**src/rtl/sr_ff_driver.sv**
```systemverilog
// sr_ff_driver: drives s/r excitation so an external SR flop reaches each target bit, with readback retry and stats
module sr_ff_driver #(
  parameter int PULSE_CYC  = 1,
  parameter int SETTLE_CYC = 1,
  parameter int MAX_RETRY  = 2,
  parameter int CNT_W      = 8
) (
  input  logic             clk,
  input  logic             rst,
  input  logic             tgt_valid,
  input  logic             tgt_bit,
  output logic             tgt_ready,
  input  logic             q_fb,
  input  logic             err_clr,
  output logic             s,
  output logic             r,
  output logic             busy,
  output logic             done,
  output logic             ok,
  output logic             err,
  output logic [CNT_W-1:0] match_cnt,
  output logic [CNT_W-1:0] err_cnt
);
  localparam logic [1:0] IDLE = 2'd0, DRIVE = 2'd1, SETTLE = 2'd2, CHECK = 2'd3;
  logic [1:0]  state;
  logic [15:0] cnt;
  logic [7:0]  retry;
  logic        tgt_q;
  assign tgt_ready = state == IDLE;
  assign busy      = state != IDLE;
  always_ff @(posedge clk) begin
    if (rst) begin
      state     <= IDLE;
      cnt       <= '0;
      retry     <= '0;
      tgt_q     <= 1'b0;
      s         <= 1'b0;
      r         <= 1'b0;
      done      <= 1'b0;
      ok        <= 1'b0;
      err       <= 1'b0;
      match_cnt <= '0;
      err_cnt   <= '0;
    end else begin
      done <= 1'b0;
      ok   <= 1'b0;
      if (err_clr) err <= 1'b0;
      case (state)
        IDLE: if (tgt_valid) begin
          tgt_q <= tgt_bit;
          retry <= '0;
          if (tgt_bit != q_fb) begin
            state <= DRIVE;
            s     <= tgt_bit;
            r     <= ~tgt_bit;
            cnt   <= 16'(PULSE_CYC - 1);
          end else begin
            state <= SETTLE;
            cnt   <= 16'(SETTLE_CYC - 1);
          end
        end
        DRIVE: if (cnt == '0) begin
          s     <= 1'b0;
          r     <= 1'b0;
          state <= SETTLE;
          cnt   <= 16'(SETTLE_CYC - 1);
        end else cnt <= cnt - 16'd1;
        SETTLE: if (cnt == '0) state <= CHECK; else cnt <= cnt - 16'd1;
        CHECK: if (q_fb == tgt_q) begin
          match_cnt <= match_cnt + CNT_W'(~&match_cnt);
          done      <= 1'b1;
          ok        <= 1'b1;
          state     <= IDLE;
        end else if (retry < 8'(MAX_RETRY)) begin
          // a mismatch means q_fb is the opposite of tgt_q, so the excitation always pulses
          retry <= retry + 8'd1;
          s     <= tgt_q;
          r     <= ~tgt_q;
          cnt   <= 16'(PULSE_CYC - 1);
          state <= DRIVE;
        end else begin
          err     <= 1'b1;
          err_cnt <= err_cnt + CNT_W'(~&err_cnt);
          done    <= 1'b1;
          state   <= IDLE;
        end
        default: state <= IDLE;
      endcase
    end
  end
endmodule
```
**config.mk**
```make
export PLATFORM = ihp-sg13g2
export DESIGN_NAME = sr_ff_driver
export DESIGN_NICKNAME = d
export VERILOG_FILES = /design/src/rtl/sr_ff_driver.sv
export SDC_FILE = /design/constraint.sdc
export NUM_CORES = 1
export LEC_CHECK = 0
export ABC_AREA = 1
export BUFFER_PORTS_ARGS = -buffer_cell sg13g2_buf_4
export CORE_ASPECT_RATIO = 0.75
export CORE_MARGIN = 24
export CORE_UTILIZATION = 35
export DETAILED_ROUTE_END_ITERATION = 16
export GPL_ROUTABILITY_DRIVEN = 1
export PLACE_DENSITY_LB_ADDON = 0.05
export SYNTH_ARGS = -nofsm -noshare
export SYNTH_HDL_FRONTEND = slang
export SYNTH_SLANG_ARGS = --single-unit
```
**constraint.sdc**
```tcl
create_clock -name clk -period 1.8 [get_ports clk]
set_input_delay 0.09 -clock clk [delete_from_list [all_inputs] [get_ports clk]]
set_output_delay 0.09 -clock clk [all_outputs]
set_load 0.05 [all_outputs]
```
==> metrics, run 1 <==
post-layout min period 1655 ps; post-route clock period utilization 0.9192; fin nets 402; Worst setup EP type register; Die Wd 178.5 microns; worst reg2reg endpoint cnt[1]; first-pass GRT wire length 11.56 mm; WP data required 1910 ps; Layout Cells excl Fill 401; Max-slew headroom 0.9141; Fill cells 773; TritonCTS Buffers 9; FF+latch area 2355 sq um; CTS Sinks 48; Vias/cell 4.938; fin. max-slew vios 0; drt first pass iters 3; worst-margin pin slew 215.4 ps; cell count along the critical path 13; clock skew 4.788 ps; Final HPWL DP 5.464 mm; unrepaired setup endpoints after global routing yes; worst path bufs/invs 2; share of cells above drive strength 1 0.1870; TritonCTS clock tree built; final setup fails 0; final WL 7.146 mm; status finished clean; pin count of the biggest net entering global routing 9; Max Cap Viol 0; number of global-route vias before repair 2053; DR DRC count 0; Vias 1980; GRT Residual Overflow 0; CP max FO 8; synthesized area per cell 15.26 sq um; Crit path largest cell delay 210 ps; Mapped Area 4471 sq um; max-fanout violation count 0; Fin. Hold Viols 0; number of cells on the worst reg-to-reg path 13; gr usage total 0.03930; flop2flop setup slack 150 ps; synthesis-to-layout area growth 23.90%; Hold Path Depth 2; Yosys warning total 1; pwr dens 534.0 nW/um^2; final worst slack 145.5 ps; post-route ant nets 0; Worst EP arrival 1760 ps; CP delay by family, top simple AND/OR/NAND/NOR gates; Well Taps 0; Final Core Density 0.4506; Fmax 604.4 MHz; drt wl/cell 17.82 microns; hold_sp tgt_valid; Setup crit start kind register; class of the worst hold path in2reg; Worst path most repeated cell nand3_1; cells after synthesis 293; worst r2r src cnt[0]; initial antenna violation count 0; CTS root buf buf_4; Seq cells post-synth 48; Core Footprint 12290 sq um; Max stage delay cell, worst path dfrbpq_2; Seq/Total Area, Yosys 0.5260; leakage power 439.7 nW; Yosys cell types 27; latest clock arrival within the worst-skew pair 230 ps; antenna cells 0; num ports 29; Die Area 26040 sq um; Hold EP retry[1]; Clock transition at path regs 50 ps; num rows 25; starting density of the core 0.3637; WS Path Type reg2reg; Setup Slack @ Placement 90.29 ps; area of the multi-input gates 1762 sq um; Die Y 145.9 microns; PortBufs 28; Initial DRC Count 26; Placed Cells 380; htree depth 3; Clock Tree Buf Depth 2; Peak VDD IR 4923 uV; CP Cell Sequence nor2_2 > nand3_1 > nor3_2 > nand3_1 > nor3_2 > nand3_1 > nor3_2 > nand3_1 > o21ai_1 > buf_2 > buf_8 > nand2_1 > a21oi_2; routability congestion estimate from global placement 0.4742
==> cell usage after synthesis <==
cell type	count	area [sq um]
nor2b_2	1	12.70
o21ai_1	17	154.2
inv_2	1	7.258
a21oi_1	20	181.4
and3_1	2	25.40
nor2b_1	8	72.58
tiehi	1	7.258
and2_1	3	27.22
buf_16	1	45.36
dfrbpq_1	48	2351
xor2_1	1	14.52
buf_4	2	29.03
nor2_2	2	21.77
nand4_1	4	43.55
nor3_1	19	172.4
nand2b_1	5	45.36
nor4_1	2	21.77
a21oi_2	9	130.6
nand2_2	8	87.09
xnor2_1	5	72.58
buf_1	5	36.29
nand2_1	39	283.0
a221oi_1	1	14.52
nor2_1	29	210.5
inv_1	47	255.8
nand3_1	9	81.65
nor3_2	4	65.32
==> layout by cell type (no fill, tap or decap), drive strengths merged <==
cell type	Yosys	layout
buf	8	68
nand2b	5	5
nor3	23	23
and3	2	2
nor4	2	2
xnor2	5	5
nor2b	9	9
and2	3	3
o21ai	17	17
nand3	9	9
inv	48	48
a221oi	1	1
dlygate4sd3	0	1
nand4	4	4
a21oi	29	29
xor2	1	1
nor2	31	31
dfrbpq	48	48
nand2	47	47
tiehi	1	48
==> cell families (layout without fill, tap and decap cells) <==
logic type,count (synthesis),in the layout,share of synthesized area
other,1,48,0.001623
AND/OR/NAND/NOR,135,135,0.2618
XOR/XNOR,6,6,0.01948
AO/OA/AOI/OAI,47,47,0.1075
flip-flops,48,48,0.5260
buffers and inverters,56,117,0.08360
==> flip-flops by register name, summed over array words and instances (netlist names) <==
name       cells
s              1
err_cnt        8
match_cnt      8
tgt_q          1
cnt           16
err            1
done           1
retry          8
ok             1
state          2
r              1
==> power by group <==
group | internal, W | total [W] | switching (W)
combinational | 0.000341 | 0.000862 | 0.000521
clock | 0.000228 | 0.000470 | 0.000242
sequential | 0.00158 | 0.00163 | 0.0000468
==> metal layers <==
layer	part of all wire	wire, microns	up-vias	track usage
Metal5	0	0	-	0
Metal4	0.0021	15	0	0
Metal3	0.51	3672	4	0.07682
Metal2	0.48	3458	838	0.08023
Metal1	-	-	1138	-
==> worst max path at each step <==
stage / slack (ps) / startpoint / end
after global placement: 140 / cnt[0] / cnt[2]
after floorplan: -130 / cnt[0] / cnt[12]
final: 150 / cnt[0] / cnt[1]
after global routing: -120 / cnt[0] / cnt[3]
after detailed placement: 90 / cnt[0] / cnt[7]
after CTS: 80 / cnt[0] / cnt[7]
==> area by class of cell <==
| type | instances | area share |
|---|---|---|
| clock buffers | 16 | 0.03275 |
| inverters | 48 | 0.04848 |
| multi-input cells | 188 | 0.3180 |
| flip-flops and latches | 48 | 0.4252 |
| tie cells | 48 | 0.06289 |
| repair buffers | 53 | 0.1127 |
==> what timing repair did <==
item	in CTS	in global routing
gates resized for setup	0	11
setup endpoints to repair	0	19
setup buffers	0	4
endpoints found under the hold margin	1	0
hold buffers	1	0
==> through the flow <==
stage | power, W | cell area, sq um | TNS, ps | hold WS, ps
global placement | 0.002461 | 5278 | 0 | 244.9
floorplan | 0.002261 | 4814 | -1561 | 176.6
CTS | 0.002944 | 5476 | 0 | 25.80
global route | 0.003150 | 5539 | -1449 | 17.76
detailed placement | 0.002462 | 5278 | 0 | 245.5
finish | 0.002958 | 5539 | 0 | 32.60
No activity file was read; power rests on OpenSTA's default activity.
==> run 2: changes to the inputs <==
Settings changed: CAP_MARGIN set to 20, CORE_ASPECT_RATIO 0.75 to not set.
==> metrics, run 2 (synthesis gave the netlist of run 1 again) <==
worst r2r src cnt[2] (was cnt[0]); commonest non-fill, non-tap cell in the layout tiehi (unchanged); class of the worst hold path in2reg (unchanged); Max Cap Viol 0 (unchanged); latest clock arrival within the worst-skew pair 240 ps (was 230 ps); Largest register FFs 16 (unchanged); leakage power 438.6 nW (was 439.7 nW); status finished clean (unchanged); starting density of the core 0.3616 (was 0.3637); PortBufs 28 (unchanged); number of cells on the worst reg-to-reg path 12 (was 13); post-layout min period 1697 ps (was 1655 ps); Hold Worst Slack 26.91 ps (was 32.60 ps); num rows 29 (was 25); WS Path Type reg2reg (unchanged); CP Cell Sequence inv_1 > nand3_1 > nor3_2 > nand3_1 > nor3_2 > nand3_1 > nor3_2 > nand3_1 > o21ai_1 > buf_4 > nand2_1 > a21oi_1 (was nor2_2 > nand3_1 > nor3_2 > nand3_1 > nor3_2 > nand3_1 > nor3_2 > nand3_1 > o21ai_1 > buf_2 > buf_8 > nand2_1 > a21oi_2); Worst EP arrival 1810 ps (was 1760 ps); final WL 7.168 mm (was 7.146 mm); number of global-route vias before repair 2182 (was 2053); WP data required 1910 ps (about the same); Fmax 589.4 MHz (was 604.4 MHz); drt wl/cell 17.74 microns (was 17.82 microns); TritonCTS Buffers 9 (unchanged); Max-slew headroom 0.9060 (was 0.9141); Die Wd 161.0 microns (was 178.5 microns); Vias/cell 4.990 (was 4.938); Final HPWL DP 5.456 mm (was 5.464 mm); unrepaired setup endpoints after global routing yes (unchanged); DR DRC count 0 (unchanged); Top reg by flops cnt (unchanged); max-fanout violation count 0 (unchanged); Clock transition at path regs 50 ps (about the same); synthesis-to-layout area growth 24.84% (was 23.90%); Initial DRC Count 48 (was 26); Crit path largest cell delay 190 ps (was 210 ps); CTS root buf buf_4 (unchanged); Setup crit start kind register (unchanged); TritonCTS clock tree built (unchanged); pwr dens 534.1 nW/um^2 (was 534.0 nW/um^2); drt first pass iters 4 (was 3); Worst path most repeated cell nand3_1 (unchanged); gr usage total 0.04066 (was 0.03930); Clock Tree Buf Depth 2 (unchanged); GRT Residual Overflow 0 (unchanged); dpl cell area 5249 sq um (was 5278 sq um); Worst setup EP type register (unchanged); antenna cells 0 (unchanged); commonest non-fill, non-tap cells in the layout tiehi (48), inv_1 (47), dfrbpq_1 (46) (was tiehi (48), inv_1 (46), dfrbpq_1 (46)); CP delay by family, top simple AND/OR/NAND/NOR gates (unchanged); worst-margin pin slew 235.6 ps (was 215.4 ps); fin nets 405 (was 402); CP max FO 8 (unchanged); num ports 29 (unchanged); Final Cell Area 5581 sq um (was 5539 sq um); flop2flop setup slack 100 ps (was 150 ps); final setup fails 0 (unchanged); post-route clock period utilization 0.9426 (was 0.9192); Die Y 161.0 microns (was 145.9 microns); htree depth 3 (unchanged); CTS Sinks 48 (unchanged); first-pass GRT wire length 11.99 mm (was 11.56 mm); share of cells above drive strength 1 0.2005 (was 0.1870); initial antenna violation count 0 (unchanged); worst path bufs/invs 2 (unchanged); Peak VDD IR 3750 uV (was 4923 uV); Well Taps 0 (unchanged); clock skew 3.848 ps (was 4.788 ps); beginning of the critical path cnt[2] (was cnt[0]); worst reg2reg endpoint cnt[2] (was cnt[1]); pin count of the biggest net entering global routing 9 (unchanged); Die Area 25930 sq um (was 26040 sq um); Vias 2016 (was 1980); Max stage delay cell, worst path buf_4 (was dfrbpq_2); post-route ant nets 0 (unchanged); crit path to cnt[2] (was cnt[1]); Fin. Hold Viols 0 (unchanged); Core Footprint 12370 sq um (was 12290 sq um); fin. max-slew vios 0 (unchanged); cell count along the critical path 12 (was 13); routability congestion estimate from global placement 0.4879 (was 0.4742)
==> run 2: changes by cell type in the layout (fill, tap and decap cells not counted), moves of 2 or more <==
cell     change
a21oi_1      -3
a21oi_2      +3
buf_1        +2
buf_4        +2
nand2_1      -2
nand2_2      +2
==> run 2: how the worst min path moves through the flow <==
stage,start,end,slack (ps),cells past startpoint
after CTS,tgt_valid,retry[1],20,2
after global routing,tgt_valid,retry[1],4,2
after floorplan,tgt_valid,retry[1],180,1
after global placement,rst,cnt[1],260,2
final,tgt_valid,retry[1],30,2
after detailed placement,rst,cnt[6],250,2
==> run 2: timing repair <==
| item | in CTS | in global routing |
|---|---|---|
| hold buffers | 1 | 0 |
| setup buffers | 0 | 8 |
| gates resized for setup | 0 | 20 |
| endpoints found under the setup margin | 0 | 20 |
| endpoints found under the hold margin | 2 | 0 |
==> run 2: worst register-to-register path, delay by kind of cell, from the launching register on <==
| kind | cells | stage delay (ps) |
|---|---|---|
| simple gates | 8 | 900 |
| flops | 1 | 180 |
| compound gates | 2 | 250 |
| buf+inv | 2 | 250 |
==> run 2: area by class of cell <==
cell class                      count  area (sq um)
Clock buffer                       16         181.4
Tie cell                           48         348.4
Timing Repair Buffer               56         644.1
Fill cell                         792          6784
Sequential cell                    48          2355
Multi-Input combinational cell    188          1789
Inverter                           48         263.1
==> run 2: through the flow <==
step / util / power [W] / worst slack [ps] / setup TNS, ps / instances
after floorplan: - / 0.002261 / -125.8 / -1561 / 340
after global placement: 0.4245 / 0.002440 / 128.8 / 0 / 379
after detailed placement: 0.4245 / 0.002441 / 70.97 / 0 / 379
after CTS: 0.4405 / 0.002928 / 56.87 / 0 / 396
after global routing: 0.4514 / 0.003170 / -116.5 / -1616 / 404
final: 0.4514 / 0.002981 / 103.4 / 0 / 404
==> run 2: power breakdown <==
part	total, W	internal, W	switching (W)
Clock	0.000478	0.000228	0.000250
Sequential	0.00162	0.00158	0.0000450
Combinational	0.000880	0.000352	0.000528
Total	0.00298	0.00216	0.000823
==> run 2: layer usage <==
metal   routed length, microns  up-vias  GRT usage
Metal1                       -     1139          -
Metal5                       0        -          0
Metal4                      10        0          0
Metal2                    3531      873    0.08859
Metal3                    3625        4    0.07512
